<file path="config.mk">
export PLATFORM = ihp-sg13g2
export DESIGN_NAME = knn_seq_topk_flat
export DESIGN_NICKNAME = d
export VERILOG_FILES = /design/src/rtl/knn_seq_topk_if.sv /design/src/rtl/knn_seq_topk.sv /design/src/flat_wrapper.sv
export SDC_FILE = /design/constraint.sdc
export NUM_CORES = 1
export LEC_CHECK = 0
export ABC_AREA = 1
export BUFFER_PORTS_ARGS = -buffer_cell sg13g2_buf_4
export CAP_MARGIN = 20
export CORE_MARGIN = 20
export CORE_UTILIZATION = 45
export DETAILED_ROUTE_END_ITERATION = 10
export PLACE_DENSITY = 0.68
export SKIP_LAST_GASP = 1
export SLEW_MARGIN = 20
export SYNTH_ARGS = -nofsm -noshare
export SYNTH_HDL_FRONTEND = slang
export SYNTH_SLANG_ARGS = --single-unit
</file>
<file path="constraint.sdc">
create_clock -name clk -period 3.7 [get_ports clk]
set_input_delay 0.925 -clock clk [delete_from_list [all_inputs] [get_ports clk]]
set_output_delay 0.925 -clock clk [all_outputs]
set_load 0.02 [all_outputs]
</file>
<file path="src/rtl/knn_seq_topk_if.sv">
// Handshake bundle for knn_seq_topk: query start, candidate stream, result list.
// Optional res_idx (macro KNN_SEQ_IDX_EN) carries stream index per slot.
interface knn_seq_topk_if #(
  parameter int W = 8,
  parameter int K = 2,
  parameter int N = 16
);
  localparam int DW = $clog2(W + 1);
  localparam int CW = $clog2(N + 1);

  logic            start;
  logic [W-1:0]    query;
  logic            cand_valid;
  logic            cand_ready;
  logic [W-1:0]    cand_data;
  logic            cand_last;
  logic            res_valid;
  logic            res_ready;
  logic [W*K-1:0]  res_val;
  logic [DW*K-1:0] res_dist;
  logic [CW-1:0]   res_cnt;
  logic            busy;
`ifdef KNN_SEQ_IDX_EN
  logic [CW*K-1:0] res_idx;

  modport slave (
    input  start, query, cand_valid,
    input  cand_data, cand_last, res_ready,
    output cand_ready, res_valid, res_val,
    output res_dist, res_cnt, busy, res_idx
  );
  modport master (
    output start, query, cand_valid,
    output cand_data, cand_last, res_ready,
    input  cand_ready, res_valid, res_val,
    input  res_dist, res_cnt, busy, res_idx
  );
`else
  modport slave (
    input  start, query, cand_valid,
    input  cand_data, cand_last, res_ready,
    output cand_ready, res_valid, res_val,
    output res_dist, res_cnt, busy
  );
  modport master (
    output start, query, cand_valid,
    output cand_data, cand_last, res_ready,
    input  cand_ready, res_valid, res_val,
    input  res_dist, res_cnt, busy
  );
`endif
endinterface

</file>
<file path="src/rtl/knn_seq_topk.sv">
// Sequential Hamming K-nearest-neighbour engine keeping a sorted top-K list.
// Ports: clk, rst_n (async low), bus (knn_seq_topk_if.slave); KNN_SEQ_IDX_EN adds res_idx.
module knn_seq_topk #(
  parameter int W = 8,
  parameter int K = 2,
  parameter int N = 16
) (
  input  logic clk,
  input  logic rst_n,
  knn_seq_topk_if.slave bus
);
  localparam int DW = $clog2(W + 1);
  localparam int CW = $clog2(N + 1);

  typedef enum logic [1:0] {
    S_IDLE,
    S_STREAM,
    S_DONE
  } state_t;

  state_t          r_state;
  state_t          w_nxt;
  logic [W-1:0]    r_query;
  logic [W-1:0]    r_val  [K];
  logic [DW-1:0]   r_dist [K];
  logic [K-1:0]    r_vld;
  logic [CW-1:0]   r_cnt;
`ifdef KNN_SEQ_IDX_EN
  logic [CW-1:0]   r_idx  [K];
`endif

  logic            w_acc;
  logic            w_term;
  logic [DW-1:0]   w_d;
  logic [K-1:0]    w_hit;
  logic [K-1:0]    w_pre;
  logic [CW-1:0]   w_fill;

  assign bus.cand_ready = (r_state == S_STREAM);
  assign bus.res_valid  = (r_state == S_DONE);
  assign bus.busy       = (r_state != S_IDLE);

  assign w_acc  = bus.cand_valid & bus.cand_ready;
  assign w_term = w_acc &
    (bus.cand_last | (r_cnt == CW'(N - 1)));

  always_comb begin
    w_d = '0;
    for (int b = 0; b < W; b++)
      w_d = w_d + DW'(r_query[b] ^ bus.cand_data[b]);
  end

  // w_pre[i]: an earlier slot takes the newcomer, so slot i shifts.
  always_comb begin
    w_hit = '0;
    w_pre = '0;
    for (int i = 0; i < K; i++)
      w_hit[i] = !r_vld[i] || (r_dist[i] > w_d);
    for (int i = 1; i < K; i++)
      w_pre[i] = w_pre[i-1] | w_hit[i-1];
  end

  always_comb begin
    w_fill = '0;
    for (int i = 0; i < K; i++)
      w_fill = w_fill + CW'(r_vld[i]);
  end
  assign bus.res_cnt = w_fill;

  for (genvar g = 0; g < K; g++) begin : g_out
    assign bus.res_val[W*g +: W]    = r_val[g];
    assign bus.res_dist[DW*g +: DW] = r_dist[g];
`ifdef KNN_SEQ_IDX_EN
    assign bus.res_idx[CW*g +: CW]  = r_idx[g];
`endif
  end

  always_ff @(posedge clk or negedge rst_n) begin
    if (!rst_n) r_state <= S_IDLE;
    else        r_state <= w_nxt;
  end

  always_comb begin
    w_nxt = r_state;
    if (bus.start) begin
      w_nxt = S_STREAM;
    end else begin
      case (r_state)
        S_STREAM: if (w_term)        w_nxt = S_DONE;
        S_DONE:   if (bus.res_ready) w_nxt = S_IDLE;
        default:  w_nxt = r_state;
      endcase
    end
  end

  always_ff @(posedge clk or negedge rst_n) begin
    if (!rst_n) begin
      r_query <= '0;
      r_vld   <= '0;
      r_cnt   <= '0;
      for (int i = 0; i < K; i++) begin
        r_val[i]  <= '0;
        r_dist[i] <= '0;
`ifdef KNN_SEQ_IDX_EN
        r_idx[i]  <= '0;
`endif
      end
    end else if (bus.start) begin
      r_query <= bus.query;
      r_vld   <= '0;
      r_cnt   <= '0;
      for (int i = 0; i < K; i++) begin
        r_val[i]  <= '0;
        r_dist[i] <= '0;
`ifdef KNN_SEQ_IDX_EN
        r_idx[i]  <= '0;
`endif
      end
    end else if (w_acc) begin
      if (r_cnt != CW'(N))
        r_cnt <= r_cnt + 1'b1;
      for (int i = 0; i < K; i++) begin
        if (!w_pre[i] && w_hit[i]) begin
          r_val[i]  <= bus.cand_data;
          r_dist[i] <= w_d;
          r_vld[i]  <= 1'b1;
`ifdef KNN_SEQ_IDX_EN
          r_idx[i]  <= r_cnt;
`endif
        end
      end
      for (int i = 1; i < K; i++) begin
        if (w_pre[i]) begin
          r_val[i]  <= r_val[i-1];
          r_dist[i] <= r_dist[i-1];
          r_vld[i]  <= r_vld[i-1];
`ifdef KNN_SEQ_IDX_EN
          r_idx[i]  <= r_idx[i-1];
`endif
        end
      end
    end
  end
endmodule

</file>
<file path="src/flat_wrapper.sv">
// flat-port wrapper written by rule: the top's interface ports become plain ports
module knn_seq_topk_flat 
#(
  parameter int W = 8,
  parameter int K = 2,
  parameter int N = 16
)
  (clk, rst_n, bus_start, bus_query, bus_cand_valid, bus_cand_data, bus_cand_last, bus_res_ready, bus_cand_ready, bus_res_valid, bus_res_val, bus_res_dist, bus_res_cnt, bus_busy);
  knn_seq_topk_if #(.W(W), .K(K), .N(N)) bus_i ();
  input  logic clk;
  input  logic rst_n;
  input wire logic [$bits(bus_i.start)-1:0] bus_start;
  input wire logic [$bits(bus_i.query)-1:0] bus_query;
  input wire logic [$bits(bus_i.cand_valid)-1:0] bus_cand_valid;
  input wire logic [$bits(bus_i.cand_data)-1:0] bus_cand_data;
  input wire logic [$bits(bus_i.cand_last)-1:0] bus_cand_last;
  input wire logic [$bits(bus_i.res_ready)-1:0] bus_res_ready;
  output wire logic [$bits(bus_i.cand_ready)-1:0] bus_cand_ready;
  output wire logic [$bits(bus_i.res_valid)-1:0] bus_res_valid;
  output wire logic [$bits(bus_i.res_val)-1:0] bus_res_val;
  output wire logic [$bits(bus_i.res_dist)-1:0] bus_res_dist;
  output wire logic [$bits(bus_i.res_cnt)-1:0] bus_res_cnt;
  output wire logic [$bits(bus_i.busy)-1:0] bus_busy;
  assign bus_i.start = bus_start;
  assign bus_i.query = bus_query;
  assign bus_i.cand_valid = bus_cand_valid;
  assign bus_i.cand_data = bus_cand_data;
  assign bus_i.cand_last = bus_cand_last;
  assign bus_i.res_ready = bus_res_ready;
  assign bus_cand_ready = bus_i.cand_ready;
  assign bus_res_valid = bus_i.res_valid;
  assign bus_res_val = bus_i.res_val;
  assign bus_res_dist = bus_i.res_dist;
  assign bus_res_cnt = bus_i.res_cnt;
  assign bus_busy = bus_i.busy;
  knn_seq_topk #(.W(W), .K(K), .N(N)) u_core (.clk(clk), .rst_n(rst_n), .bus(bus_i));
endmodule
</file>
<file path="ihp-sg13g2_excerpts/config.mk">
# Some lines of ihp-sg13g2/config.mk
# The design's config.mk overrides what is set with ?=.
export DONT_USE_CELLS += \
sg13g2_lgcp_1 \
sg13g2_sighold \
sg13g2_slgcp_1 \
sg13g2_dfrbp_2
export IO_PLACER_V ?= Metal2
export IO_PLACER_H ?= Metal3
export MIN_ROUTING_LAYER    ?= Metal2
export MAX_ROUTING_LAYER    ?= Metal5
</file>
<file path="ihp-sg13g2_excerpts/tech.lef">
# Some lines of ihp-sg13g2/lef/sg13g2_tech.lef
LAYER Metal1
  TYPE ROUTING ;
  DIRECTION HORIZONTAL ;
  PITCH 0.42 ;
  WIDTH 0.16 ;
END Metal1
LAYER Metal2
  TYPE ROUTING ;
  DIRECTION VERTICAL ;
  PITCH 0.48 ;
  WIDTH 0.20 ;
END Metal2
LAYER Metal3
  TYPE ROUTING ;
  DIRECTION HORIZONTAL ;
  PITCH 0.42 ;
  WIDTH 0.20 ;
END Metal3
LAYER Metal4
  TYPE ROUTING ;
  DIRECTION VERTICAL ;
  PITCH 0.48 ;
  WIDTH 0.20 ;
END Metal4
LAYER Metal5
  TYPE ROUTING ;
  DIRECTION HORIZONTAL ;
  PITCH 0.42 ;
  WIDTH 0.20 ;
END Metal5
# Some lines of ihp-sg13g2/lef/sg13g2_stdcell.lef
SITE CoreSite
  CLASS CORE ;
  SIZE 0.48 BY 3.78 ;
END CoreSite
</file>
<file path="ihp-sg13g2_excerpts/setRC.tcl">
# Some lines of ihp-sg13g2/setRC.tcl
# kohm/um and pF/um, for estimates until the routed wires are extracted.
set_layer_rc -layer Metal2 -resistance 2.53519E-03 -capacitance 1.69121E-04
set_layer_rc -layer Metal3 -resistance 1.54329E-03 -capacitance 1.82832E-04
set_layer_rc -layer Metal4 -resistance 6.31424E-04 -capacitance 1.66454E-04
set_layer_rc -layer Metal5 -resistance 6.84051E-04 -capacitance 8.57431E-05
set_wire_rc -signal -resistance 2.07259E-03 -capacitance 1.73072E-04
set_wire_rc -clock -resistance 2.48603E-03 -capacitance 1.44812E-04
</file>
<file path="ihp-sg13g2_excerpts/cells.lib">
/* An excerpt, not the whole library; the values are those that the flow read. Cells: for some kinds
   of gate, the type with the most instances after synthesis of the first run. It also covers part
   of the worst setup path after synthesis of the first run. Delay tables are given for some arcs of
   that path, cut to the rows and columns near its slews and loads. Where several tables fit an
   arc's edges, the slowest sets its delay; tables that set no delay on this path are left out.
   Further tables are examples, with their first few index points only. Everything else is left out.
   */
/* ihp-sg13g2/lib/sg13g2_stdcell_typ_1p20V_25C.lib */
library (sg13g2_stdcell_typ_1p20V_25C) {
  delay_model : table_lookup;
  capacitive_load_unit (1,pf);
  leakage_power_unit : "1pW";
  time_unit : "1ns";
  voltage_unit : "1V";
  nom_temperature : 25;
  nom_voltage : 1.2;
  operating_conditions (sg13g2_stdcell_typ_1p20V_25C) {
    process : 1;
    temperature : 25;
    voltage : 1.2;
  }
  lu_table_template (TIMING_DELAY_7x7ds1) {
    variable_1 : input_net_transition;
    variable_2 : total_output_net_capacitance;
  }
  power_lut_template (passive_POWER_7x1ds1) {
    variable_1 : input_transition_time;
  }
  cell (sg13g2_buf_1) {
    area : 7.2576;
    cell_leakage_power : 110.317;
    pin (X) {
      direction : "output";
      function : "A";
      max_capacitance : 0.3;
    }
    pin (A) {
      direction : "input";
      capacitance : 0.00226339;
    }
  }
  cell (sg13g2_buf_2) {
    area : 9.072;
    pin (X) {
      direction : "output";
      function : "A";
      max_capacitance : 0.6;
      timing () {
        related_pin : "A";
        timing_sense : positive_unate;
        timing_type : combinational;
        cell_fall (TIMING_DELAY_7x7ds1) {
          index_1 ("0.0186, 0.0966, 0.174");
          index_2 ("0.001, 0.0468");
          values ( \
            "0.0610477, 0.122568", \
            "0.0973287, 0.160149", \
            "0.121182, 0.185907" \
          );
        }
      }
    }
    pin (A) {
      direction : "input";
      capacitance : 0.00261926;
    }
  }
  cell (sg13g2_dfrbpq_1) {
    area : 48.9888;
    cell_leakage_power : 510.516;
    pin (Q) {
      direction : "output";
      function : "IQ";
      max_capacitance : 0.3;
    }
    pin (CLK) {
      direction : "input";
      capacitance : 0.00276968;
      internal_power () {
        rise_power (passive_POWER_7x1ds1) {
          index_1 ("0.0186, 0.0966");
          values ( \
            "0.0110468, 0.0106605" \
          );
        }
      }
    }
    pin (D) {
      direction : "input";
      capacitance : 0.00141962;
    }
    pin (RESET_B) {
      direction : "input";
      capacitance : 0.00508666;
    }
    ff (IQ,IQN) {
      clear : "RESET_B'";
      clocked_on : "CLK";
      next_state : "D";
    }
  }
  cell (sg13g2_inv_1) {
    area : 5.4432;
    cell_leakage_power : 63.0032;
    pin (Y) {
      direction : "output";
      function : "!(A)";
      max_capacitance : 0.3;
      timing () {
        related_pin : "A";
        timing_sense : negative_unate;
        timing_type : combinational;
        cell_rise (TIMING_DELAY_7x7ds1) {
          index_1 ("0.0186, 0.0966");
          index_2 ("0.001, 0.0234");
          values ( \
            "0.0205647, 0.0848969", \
            "0.0398334, 0.127379" \
          );
        }
      }
    }
    pin (A) {
      direction : "input";
      capacitance : 0.00286745;
    }
  }
  cell (sg13g2_nand2_1) {
    area : 7.2576;
    cell_leakage_power : 81.2456;
    pin (Y) {
      direction : "output";
      function : "!(A*B)";
      max_capacitance : 0.3;
    }
    pin (A) {
      direction : "input";
      capacitance : 0.00288593;
    }
    pin (B) {
      direction : "input";
      capacitance : 0.00297812;
    }
  }
  cell (sg13g2_nand3_1) {
    area : 9.072;
    pin (Y) {
      direction : "output";
      function : "!(A*B*C)";
      max_capacitance : 0.3;
      timing () {
        related_pin : "A";
        timing_sense : negative_unate;
        timing_type : combinational;
        cell_fall (TIMING_DELAY_7x7ds1) {
          index_1 ("0.0186, 0.0966");
          index_2 ("0.001, 0.0234");
          values ( \
            "0.0439296, 0.180243", \
            "0.0694206, 0.217081" \
          );
        }
      }
    }
    pin (A) {
      direction : "input";
      capacitance : 0.00287977;
    }
    pin (B) {
      direction : "input";
      capacitance : 0.00300949;
    }
    pin (C) {
      direction : "input";
      capacitance : 0.00297917;
    }
  }
  cell (sg13g2_nor2_1) {
    area : 7.2576;
    pin (Y) {
      direction : "output";
      function : "!(A+B)";
      max_capacitance : 0.3;
      timing () {
        related_pin : "B";
        timing_sense : negative_unate;
        timing_type : combinational;
        cell_rise (TIMING_DELAY_7x7ds1) {
          index_1 ("0.0186, 0.0966");
          index_2 ("0.001, 0.0234");
          values ( \
            "0.0354437, 0.167884", \
            "0.0583183, 0.203188" \
          );
        }
      }
    }
    pin (A) {
      direction : "input";
      capacitance : 0.00304068;
    }
    pin (B) {
      direction : "input";
      capacitance : 0.00291906;
    }
  }
  cell (sg13g2_nor2_2) {
    area : 10.8864;
    pin (Y) {
      direction : "output";
      function : "!(A+B)";
      max_capacitance : 0.3;
      timing () {
        related_pin : "B";
        timing_sense : negative_unate;
        timing_type : combinational;
        cell_fall (TIMING_DELAY_7x7ds1) {
          index_1 ("0.0186, 0.0966, 0.174");
          index_2 ("0.001, 0.0234, 0.039");
          values ( \
            "0.0197571, 0.0476104, 0.0650549", \
            "0.0386333, 0.0870498, 0.10944", \
            "0.0485818, 0.112864, 0.141504" \
          );
        }
      }
    }
    pin (A) {
      direction : "input";
      capacitance : 0.00580332;
    }
    pin (B) {
      direction : "input";
      capacitance : 0.00560432;
    }
  }
  cell (sg13g2_o21ai_1) {
    area : 9.072;
    pin (Y) {
      direction : "output";
      function : "!((A1+A2)*B1)";
      max_capacitance : 0.3;
      timing () {
        related_pin : "A1";
        timing_sense : negative_unate;
        timing_type : combinational;
        cell_rise (TIMING_DELAY_7x7ds1) {
          index_1 ("0.0186, 0.0966, 0.174");
          index_2 ("0.001, 0.0234");
          values ( \
            "0.0668415, 0.223627", \
            "0.0953483, 0.256032", \
            "0.113884, 0.283765" \
          );
        }
      }
    }
    pin (A1) {
      direction : "input";
      capacitance : 0.00337155;
    }
    pin (A2) {
      direction : "input";
      capacitance : 0.0033406;
    }
    pin (B1) {
      direction : "input";
      capacitance : 0.00320963;
    }
  }
  cell (sg13g2_xor2_1) {
    area : 14.5152;
    pin (X) {
      direction : "output";
      function : "(A^B)";
      max_capacitance : 0.3;
      timing () {
        related_pin : "A";
        timing_sense : positive_unate;
        timing_type : combinational;
        when : "!B";
        cell_rise (TIMING_DELAY_7x7ds1) {
          index_1 ("0.0186, 0.0966");
          index_2 ("0.001, 0.0234");
          values ( \
            "0.0718354, 0.20564", \
            "0.108702, 0.241829" \
          );
        }
      }
    }
    pin (A) {
      direction : "input";
      capacitance : 0.00574527;
    }
    pin (B) {
      direction : "input";
      capacitance : 0.00513561;
    }
  }
}
</file>
# Cells and area after synthesis of the first run, for the excerpt's cell types
# synth_cells_by_type
cell	count	total_area_um2
nand2_1	94	682.2
dfrbpq_1	41	2008.5
nand3_1	39	353.8
inv_1	38	206.8
buf_1	14	101.6
nor2_1	13	94.3
o21ai_1	11	99.8
xor2_1	5	72.6
buf_2	4	36.3
nor2_2	1	10.9
other types (13)	77	907.2
all cells	337	4574.1

# Slew, load and delay along the worst setup path after synthesis of the first run
# Ideal clock, no wire load.
# synth_path_start
path_kind	input to register
port_arrival_ns	0.9250
# synth_path_arcs
cell	arc	edges	input_slew_ns	fanout	load_cap_pF	arc_delay_ns
xor2_1	A -> X	rise -> rise	0.0000	2	0.0088	0.1096
nand2_2	A -> Y	rise -> fall	0.1001	3	0.0087	0.0697
nand2_1	B -> Y	fall -> rise	0.0520	2	0.0059	0.0530
nand2_1	A -> Y	rise -> fall	0.0436	3	0.0082	0.0697
nand3_1	A -> Y	fall -> rise	0.0662	3	0.0084	0.0651
nand3_1	A -> Y	rise -> fall	0.0610	3	0.0087	0.1069
nand3_1	A -> Y	fall -> rise	0.1006	2	0.0062	0.0695
nand2_1	B -> Y	rise -> fall	0.0572	1	0.0028	0.0554
nand2_1	A -> Y	fall -> rise	0.0359	2	0.0086	0.0508
nand2_2	A -> Y	rise -> fall	0.0510	2	0.0106	0.0593
nor2b_2	A -> Y	fall -> rise	0.0489	2	0.0089	0.0631
nand3_1	A -> Y	rise -> fall	0.0594	3	0.0111	0.1216
nand2_2	B -> Y	fall -> rise	0.1188	3	0.0090	0.0682
nor2_1	B -> Y	rise -> fall	0.0498	1	0.0028	0.0355
nor2_1	B -> Y	fall -> rise	0.0442	1	0.0057	0.0715
nand2_2	A -> Y	rise -> fall	0.0694	3	0.0085	0.0601
nand3_1	A -> Y	fall -> rise	0.0464	1	0.0023	0.0382
buf_1	A -> X	rise -> rise	0.0420	5	0.0147	0.1000
nand3_1	C -> Y	rise -> fall	0.0696	1	0.0026	0.0838
buf_2	A -> X	fall -> fall	0.0569	7	0.0192	0.1036
inv_1	A -> Y	fall -> rise	0.0431	3	0.0113	0.0596
nor2_2	B -> Y	rise -> fall	0.0575	4	0.0111	0.0464
buf_2	A -> X	fall -> fall	0.0486	10	0.0289	0.1127
o21ai_1	A1 -> Y	fall -> rise	0.0566	1	0.0014	0.0836
# synth_capture
arrival_ns	2.6819
required_ns	3.5732
slack_ns	0.8912

==> results of run 1 <==
## metrics by stage
stage          hold slack, ps  instance area (um^2)  std cells  util (%)
3_3_place_gp              300                  5360        396      56.5
6_report                  313                  5530        412      58.3
4_1_cts                   315                  5530        412      58.3
3_5_place_dp              301                  5360        396      56.5
5_1_grt                   334                  5530        412      58.3
2_1_floorplan             285                  4590        339         -
## cell usage in the layout (no fill, tap or decap)
cell      instances
mux2_1            8
nand4_1          15
nor2b_1          10
a22oi_1           1
buf_4            59
nand3_1          39
nor2_2            1
xnor2_1          11
a21o_1            2
nor2b_2           1
nand2_2           5
nand3b_1          8
and2_1            2
nand2b_1          2
tielo             3
nand2_1          94
buf_1            25
a21oi_1          11
o21ai_1          11
xor2_1            5
dfrbpq_1         41
nor2_1           13
inv_1            45
## power by group through the flow
stage          clock [mW]  sequential (mW)  combinational (mW)
3_5_place_dp            0            0.716               0.389
4_1_cts             0.207            0.709               0.391
5_1_grt             0.221            0.713               0.434
2_1_floorplan           0            0.729               0.233
3_3_place_gp            0            0.715               0.384
6_report            0.200            0.708               0.387
## final cells by class
class / count / area, um^2
Clock inverter: 7 / 38.1
Fill cell: 557 / 3950
Tie cell: 3 / 21.8
Multi-Input combinational cell: 239 / 2210
Sequential cell: 41 / 2010
Inverter: 38 / 207
Timing Repair Buffer: 75 / 907
Clock buffer: 9 / 131
## state kept, by name (all words and copies together) (netlist names)
register	count
u_core.bus.res_dist	8
u_core.bus.res_val	16
u_core.r_cnt	5
u_core.r_query	8
u_core.r_state	2
u_core.r_vld	2
## final timing paths
path                       slack (ps)                         startpoint                                 end
hold / removal                    310  u_core.bus.res_val[7]$_DFFE_PN0P_   u_core.bus.res_val[7]$_DFFE_PN0P_
min in group asynchronous         900                              rst_n       u_core.r_state[0]$_DFFE_PN0P_
setup reg to reg                 1060      u_core.r_query[0]$_DFFE_PN0P_  u_core.bus.res_val[13]$_DFFE_PN0P_
setup / recovery                  530                   bus_cand_data[1]  u_core.bus.res_val[13]$_DFFE_PN0P_
max in group asynchronous        2040                              rst_n  u_core.bus.res_dist[7]$_DFFE_PN0P_
hold reg to reg                   310  u_core.bus.res_val[7]$_DFFE_PN0P_   u_core.bus.res_val[7]$_DFFE_PN0P_
## kinds of logic (layout without fill, tap and decap cells)
group	Yosys count	count (layout)	share of synthesized area, %
AND/OR/NAND/NOR	190	190	35.0
buffers and inverters	56	129	7.54
flip-flops	41	41	43.9
AO/OA/AOI/OAI	25	25	5.16
XOR/XNOR	16	16	5.08
multiplexers	8	8	3.17
other	1	3	0.159
## metal layers
metal / up-vias / GRT usage [%] / share of wire (%)
Metal4: 0 / 0 / 3.6
Metal3: 54 / 10.3 / 44
Metal1: 1256 / - / -
Metal2: 1016 / 16.8 / 52
Metal5: - / 0 / 0
## worst max-delay path, delay by kind of cell
kind / cells / cell delay [ps]
compound gates: 2 / 240
xor+xnor: 1 / 120
buf+inv: 4 / 510
simple gates: 16 / 1500
==> metrics.txt, run 1 <==
Gate Count Post-Synth 337; first-pass GRT wire length 14600 um; worst hold path class reg -> reg; max-fanout violation count 0; Yosys reg bits 41; clock skew 4.74 ps; Final WS setup 525 ps; Hold Path Stages 2; max-capacitance violation count 0; Final setup viols 0; Static Leak 272 nW; Yosys cell types 23; Final Cycle Share 85.8%; Setup crit start kind input pin; cts hold-fix bufs 0; Final Max Slew Viols 0; Synth area leaders dfrbpq_1 44%, nand2_1 15%, nand3_1 7.7%, inv_1 4.5%, nand4_1 3.6%; Starting Density 48.2%; Relative slew margins 87.1%; critical path class in -> reg; Routed Metal3 length 4080 um; post-DP HPWL 7580 um; # nets final 429; # Taps 0; Vias 2326; Slew @ Worst Pin 323 ps; Total GRT Usage 6.57%; CTS tree done; post-route ant nets 0; worst-skew pair later-pin latency 230 ps; Arrival @ worst endpoint 3290 ps; WP data required 3810 ps; DR vias/cell 5.65; Rows 25; post-synthesis sequential area ratio 43.9%; PnR Total Power 1.29 mW; switching power 357 uW; CTS buffer count 9; I/O pins 54; initial detailed-routing violation count 117; drt total wl 9190 um; status finished clean; Switching Fraction 27.6%; area delta synth->final 20.8%; layout cell share with drive strength beyond 1 16.0%; Logic pwr share 29.9%; # resized after CTS 0; WL/cell 22.3 um; drt drc 0; sequential share of power 54.7%; fin crit period 3170 ps; power per cell area 234 mW/mm^2; Setup crit end kind flop; Avg Cell Area, Syn 13.6 um^2; Reg2Reg Depth 22; Pre-antenna DRT Iters 4; setup repair bufs after CTS 0; leading area contributor after synthesis dfrbpq_1; chip height 141 um; VDD IR-drop max 5180 uV; die width 141 um; CTS Root Cell buf_4; largest net degree at the start of global routing 9; gpl congestion 0.519; Clk pin slew, worst setup/hold paths 50 ps; CTS sink cnt 41; CP max stage delay 260 ps; RSZ-0062 raised after global routing no; CP max FO 8; Synth top cells by count 94 x nand2_1, 41 x dfrbpq_1, 39 x nand3_1; crit-path cells buf_4 -> xor2_1 -> nand2_1 -> nand2_1 -> nand2_1 -> nand3_1 -> nand3_1 -> nand3_1 -> nand2_1 -> nand2_1 -> nand2_2 -> nor2b_2 -> nand3_1 -> inv_1 -> nand2b_1 -> a22oi_1 -> nand3_1 -> o21ai_1 -> nand3_1 -> buf_1 -> buf_1 -> nand2_1 -> nand2_1; pre-CTS WS 336 ps; Yosys Warn Count 1; initial antenna violation count 0; Slowest cell on crit path nand3_1; vias in the first global route 2387; CTS HTree Levels 3; count leader, synth nand2_1; routed wl Metal4 331 um; Main synth FF type dfrbpq_1; Fin. Hold Viols 0; wl on Metal2 4790 um; Final TNS setup 0 ps; internal power 937 uW; Placeable Area 0.00948 mm^2; Die ar. 0.0198 mm^2; maximum clock path buffer count 2; fmax 315 MHz; top cell type's share of synthesized area 43.9%; PortBufs 50; clock power share 15.5%; ANT cells 0; most used cell, CP nand2_1; Synth Cell Area 0.00457 mm^2; GR Overflow Total 0
(Power assumes the default switching activity.)
==> run 2: changes to the inputs <==
--- a/config.mk
+++ b/config.mk
@@ -11,7 +11,7 @@
 export CORE_MARGIN = 20
 export CORE_UTILIZATION = 45
 export DETAILED_ROUTE_END_ITERATION = 10
-export PLACE_DENSITY = 0.68
+export PLACE_DENSITY = 0.75
 export SKIP_LAST_GASP = 1
 export SLEW_MARGIN = 20
 export SYNTH_ARGS = -nofsm -noshare
==> run 2 against run 1 <==
  * Via count decreased by 0.47%
  * First-iteration DRC count increased by 35%
  * Utilization unchanged
  * Power increased by 0.10%
  * Worst setup slack improved by 34 ps
  * Clock skew about the same
  * Largest power group unchanged
==> metrics.txt, run 2 (synthesis gave the netlist of run 1 again) <==
status finished clean; internal power 937 uW (about the same); cts hold-fix bufs 0 (unchanged); max reg flops 16 (unchanged); CTS tree done; CP max FO 8 (unchanged); Fin. Hold Viols 0 (unchanged); # Taps 0 (unchanged); CP endpoint u_core.bus.res_val[11]$_DFFE_PN0P_; switching power 359 uW (+0.41%); CTS HTree Levels 3 (unchanged); # nets final 429 (unchanged); fmax 318 MHz (+1.1%); CTS sink cnt 41 (unchanged); Vias 2315 (-0.47%); vias in the first global route 2437 (+2.1%); CTS Root Cell buf_4; area delta synth->final 20.8% (unchanged); # fillers 544 (-2.3%); WP data required 3810 ps (about the same); # resized after CTS 0 (unchanged); post-route ant nets 0 (unchanged); PnR Total Power 1.30 mW (+0.10%); worst-skew pair later-pin latency 230 ps (about the same); pre-CTS WS 343 ps (+6.49 ps); Relative slew margins 87.2% (about the same); sequential share of power 54.5% (-0.2 points); Multi-input gate area 0.00221 mm^2 (unchanged); drt drc 0 (unchanged); commonest non-fill, non-tap cell in the layout nand2_1; Switching Fraction 27.7% (+0.086 points); die width 141 um (unchanged); reg2reg setup slack 1090 ps (+30 ps); Total GRT Usage 6.82% (+0.25 points); Setup crit start kind input pin; first-pass GRT wire length 15200 um (+3.9%); Final setup viols 0 (unchanged); initial antenna violation count 0 (unchanged); setup repair bufs after CTS 0 (unchanged); clock power share 15.4% (about the same); Reg2Reg Depth 21 (-4.5%); RR Endpoint u_core.bus.res_val[11]$_DFFE_PN0P_; CTS buffer count 9 (unchanged); Pre-antenna DRT Iters 4 (unchanged); max-fanout violation count 0 (unchanged); GR Overflow Total 0 (unchanged); Worst R2R Start u_core.r_query[1]$_DFFE_PN0P_; Final TNS setup 0 ps (unchanged); Placeable Area 0.00948 mm^2 (unchanged); ANT cells 0 (unchanged); layout cell share with drive strength beyond 1 16.0% (unchanged); Final WS setup 560 ps (+34.2 ps); Arrival @ worst endpoint 3250 ps (-40 ps); Logic pwr share 30.1% (+0.2 points); FF+latch area 0.00201 mm^2 (unchanged); Rows 25 (unchanged); worst hold path class reg -> reg; maximum clock path buffer count 2 (unchanged); Starting Density 48.2% (unchanged); Setup crit end kind flop; Static Leak 275 nW (+1.2%); Clk pin slew, worst setup/hold paths 50 ps (about the same); Worst Setup SP bus_cand_data[1]; max-capacitance violation count 0 (unchanged); WL/cell 22.6 um (+1.1%); RSZ-0062 raised after global routing no; commonest non-fill, non-tap cells in the layout 94 x nand2_1, 59 x buf_4, 45 x inv_1; drt total wl 9290 um (+1.1%); VDD IR-drop max 2270 uV (-56%); post-DP HPWL 7610 um (+0.41%); critical path class in -> reg; Final Max Slew Viols 0 (unchanged); HP Start u_core.bus.res_val[0]$_DFFE_PN0P_; PortBufs 50 (unchanged); clock skew 4.50 ps (-0.236 ps); Final Cycle Share 84.9% (-0.93 points); Slew @ Worst Pin 321 ps (-2.08 ps); DR vias/cell 5.62 (-0.47%); post-layout utilization of the core 58.3% (unchanged); chip height 141 um (unchanged); initial detailed-routing violation count 158 (+35%); gpl congestion 0.507 (-2.1%); I/O pins 54 (unchanged); Die ar. 0.0198 mm^2 (unchanged); power per cell area 234 mW/mm^2 (+0.10%); fin crit period 3140 ps (-34.2 ps); largest net degree at the start of global routing 9 (unchanged)
==> run 2: cell type report <==
cell class | instances | area share, %
clock buffer | 9 | 2.36
multi-input combinational | 239 | 40.1
inverter | 38 | 3.74
sequential | 41 | 36.3
clock inverter | 7 | 0.689
timing repair buffer | 75 | 16.4
tie | 3 | 0.394
==> run 2: per-stage QoR <==
stage	hold WS (ps)	area [um^2]	cells
floorplan	285	4590	339
global placement	302	5360	396
detailed placement	299	5360	396
CTS	313	5530	412
global route	328	5530	412
finish	308	5530	412
==> run 2: worst min path at each step <==
| stage | depth (start not counted) | slack [ps] | endpoint |
|---|---|---|---|
| 6_report | 2 | 310 | u_core.bus.res_val[0]$_DFFE_PN0P_ |
| 3_5_place_dp | 2 | 300 | u_core.bus.res_val[0]$_DFFE_PN0P_ |
| 4_1_cts | 2 | 310 | u_core.bus.res_val[0]$_DFFE_PN0P_ |
| 5_1_grt | 2 | 330 | u_core.bus.res_val[1]$_DFFE_PN0P_ |
| 3_3_place_gp | 2 | 300 | u_core.bus.res_val[3]$_DFFE_PN0P_ |
| 2_1_floorplan | 2 | 290 | u_core.r_cnt[3]$_DFFE_PN0P_ |
==> run 2: power groups by stage <==
stage               sequential [mW]  combinational, mW  clock [mW]
floorplan                     0.729              0.233           0
global placement              0.714              0.383           0
detailed placement            0.715              0.390           0
CTS                           0.708              0.392       0.208
global route                  0.712              0.435       0.221
finish                        0.707              0.390       0.199
==> run 2: routing by layer <==
layer | wire length, um | track usage (%) | share of wire, %
Metal2 | 5030 | 17.7 | 54
Metal5 | 18 | 0 | 0.19
Metal4 | 214 | 0 | 2.3
Metal3 | 4030 | 10.5 | 43
==> run 2: worst max-delay path, cell delays in order <==
cell	delay, ps
buf_4	80
xor2_1	120
nand2_1	100
nand2_1	60
nand2_1	90
nand3_1	90
nand3_1	120
nand3_1	80
nand2_1	60
nand2_1	60
nand2_2	70
nor2b_2	70
nand3_1	160
inv_1	150
nand2b_1	80
a22oi_1	80
nand3_1	100
o21ai_1	150
nand3_1	290
buf_1	190
nand2_1	70
nand2_1	50
==> run 3: changes to the inputs <==
==> constraint.sdc (replaced) <==
create_clock -name clk -period 3.22 [get_ports clk]
set_input_delay 0.805 -clock clk [delete_from_list [all_inputs] [get_ports clk]]
set_output_delay 0.805 -clock clk [all_outputs]
set_load 0.02 [all_outputs]
==> run 3 against run 2 <==
  * First-iteration DRC count is 8.2% lower
  * Largest power group unchanged
  * Sequential power up 15%
  * Combinational power increased by 15%
  * Routed wire length decreased by 3.6%
  * Count of clock-buffer cells in the layout is the same
  * Clock power grew 17%
  * Critical path depth is the same
  * Die area stayed put
  * Utilization rose by 0.17 points
  * Clock skew is 3.6 ps higher
  * Via count shrank 1.3%
  * Final area grew 0.30%
  * Critical endpoint is now u_core.bus.res_val[9]$_DFFE_PN0P_
==> metrics.txt, run 3 (synthesis gave the netlist of run 1 again) <==
critical path class in -> reg; initial detailed-routing violation count 145 (-8.2%); drt drc 0 (unchanged); Slew @ Worst Pin 303 ps (-18.3 ps); RSZ-0062 raised after global routing no; # Taps 0 (unchanged); worst-skew pair later-pin latency 240 ps (about the same); Clk pin slew, worst setup/hold paths 50 ps (about the same); status finished clean; Fin. Hold Viols 0 (unchanged); WP data required 3340 ps (-470 ps); initial antenna violation count 0 (unchanged); max-capacitance violation count 0 (unchanged); Setup crit end kind flop; Arrival @ worst endpoint 3060 ps (-190 ps); reg2reg setup slack 700 ps (-390 ps); CTS HTree Levels 3 (unchanged); Placeable Area 0.00948 mm^2 (unchanged); # resized after CTS 0 (unchanged); CTS buffer count 9 (unchanged); GR Overflow Total 0 (unchanged); vias in the first global route 2339 (-4.0%); commonest non-fill, non-tap cell in the layout nand2_1; max reg flops 16 (unchanged); Final TNS setup 0 ps (unchanged); clock skew 8.09 ps (+3.59 ps); Total GRT Usage 6.52% (-0.30 points); Final WS setup 280 ps (-280 ps); CTS Root Cell buf_4; PortBufs 50 (unchanged); Vias 2286 (-1.3%); Pre-antenna DRT Iters 4 (unchanged); post-route ant nets 0 (unchanged); ANT cells 0 (unchanged); post-DP HPWL 7300 um (-4.1%); layout cell share with drive strength beyond 1 16.2% (+0.16 points); commonest non-fill, non-tap cells in the layout 94 x nand2_1, 59 x buf_4, 45 x inv_1; gpl congestion 0.496 (-2.2%); die width 141 um (unchanged); # nets final 431 (+0.47%); power per cell area 269 mW/mm^2 (+15%); Relative slew margins 87.9% (+0.73 points); VDD IR-drop max 6350 uV (+180%); max-fanout violation count 0 (unchanged); fin crit period 2940 ps; Setup crit start kind input pin; Final Max Slew Viols 0 (unchanged); I/O pins 54 (unchanged); largest net degree at the start of global routing 9 (unchanged); WL/cell 21.6 um (-4.0%); Static Leak 274 nW (-0.18%); worst hold path class reg -> reg; DR vias/cell 5.52 (-1.7%); Final Cycle Share 91.3%; CTS sink cnt 41 (unchanged); first-pass GRT wire length 14300 um (-5.7%); Rows 25 (unchanged); Starting Density 48.2% (unchanged); drt total wl 8960 um (-3.6%); fmax 340 MHz; area delta synth->final 21.2%; pre-CTS WS 76.0 ps (-267 ps); Final setup viols 0 (unchanged); chip height 141 um (unchanged); CTS tree done; maximum clock path buffer count 2 (unchanged); setup repair bufs after CTS 0 (unchanged); cts hold-fix bufs 0 (unchanged); CP max FO 8 (unchanged); Die ar. 0.0198 mm^2 (unchanged)
run 3: cell count changes in the layout (fill, tap and decap cells not counted):
cell / delta
buf_1: +1
buf_2: +1
run 3: layer usage:
| layer | vias up | wire [um] | global-route usage [%] |
|---|---|---|---|
| Metal1 | 1262 | - | - |
| Metal2 | 993 | 4750 | 16.6 |
| Metal3 | 31 | 4020 | 10.3 |
| Metal4 | 0 | 186 | 0 |
| Metal5 | - | 0 | 0 |
run 3: metrics by stage:
step / total power, mW / instances / util, % / hold slack (ps) / instance area [um^2]
2_1_floorplan: 1.11 / 339 / - / 285 / 4590
3_3_place_gp: 1.26 / 398 / 56.7 / 300 / 5370
3_5_place_dp: 1.27 / 398 / 56.7 / 301 / 5370
4_1_cts: 1.50 / 414 / 58.5 / 316 / 5540
5_1_grt: 1.57 / 414 / 58.5 / 333 / 5540
6_report: 1.49 / 414 / 58.5 / 315 / 5540
run 3: cell type report:
class / count / area [um^2]
Inverter: 38 / 207
Fill cell: 545 / 3940
Sequential cell: 41 / 2010
Clock buffer: 9 / 131
Multi-Input combinational cell: 239 / 2210
Tie cell: 3 / 21.8
Timing Repair Buffer: 77 / 924
Clock inverter: 7 / 38.1
run 3: path summary, 6_finish.rpt:
| kind | startpoint | endpoint | depth (start not counted) |
|---|---|---|---|
| hold reg to reg | u_core.bus.res_dist[0]$_DFFE_PN0P_ | u_core.bus.res_dist[0]$_DFFE_PN0P_ | 2 |
| setup / recovery | bus_cand_data[1] | u_core.bus.res_val[9]$_DFFE_PN0P_ | 22 |
| max in group asynchronous | rst_n | u_core.bus.res_dist[5]$_DFFE_PN0P_ | 3 |
| setup reg to reg | u_core.r_query[0]$_DFFE_PN0P_ | u_core.bus.res_val[9]$_DFFE_PN0P_ | 21 |
| min in group asynchronous | rst_n | u_core.bus.res_val[8]$_DFFE_PN0P_ | 1 |
| hold / removal | u_core.bus.res_dist[0]$_DFFE_PN0P_ | u_core.bus.res_dist[0]$_DFFE_PN0P_ | 2 |
run 3: where the power goes:
group | total (mW) | switching [mW] | internal [mW]
combinational | 0.448 | 0.252 | 0.196
clock | 0.232 | 0.123 | 0.109
sequential | 0.812 | 0.0374 | 0.774
run 3: critical path, stage by stage:
cell	delay [ps]
buf_4	80
xor2_1	120
nand2_1	100
nand2_1	60
nand2_1	80
nand3_1	70
nand3_1	130
nand3_1	90
nand2_1	60
nand2_1	60
nand2_2	70
nor2b_2	70
nand2_2	70
nand2_1	70
inv_1	60
a21oi_1	120
nand3_1	260
nand3_1	120
buf_1	170
buf_1	190
nand4_1	140
nand2_1	60
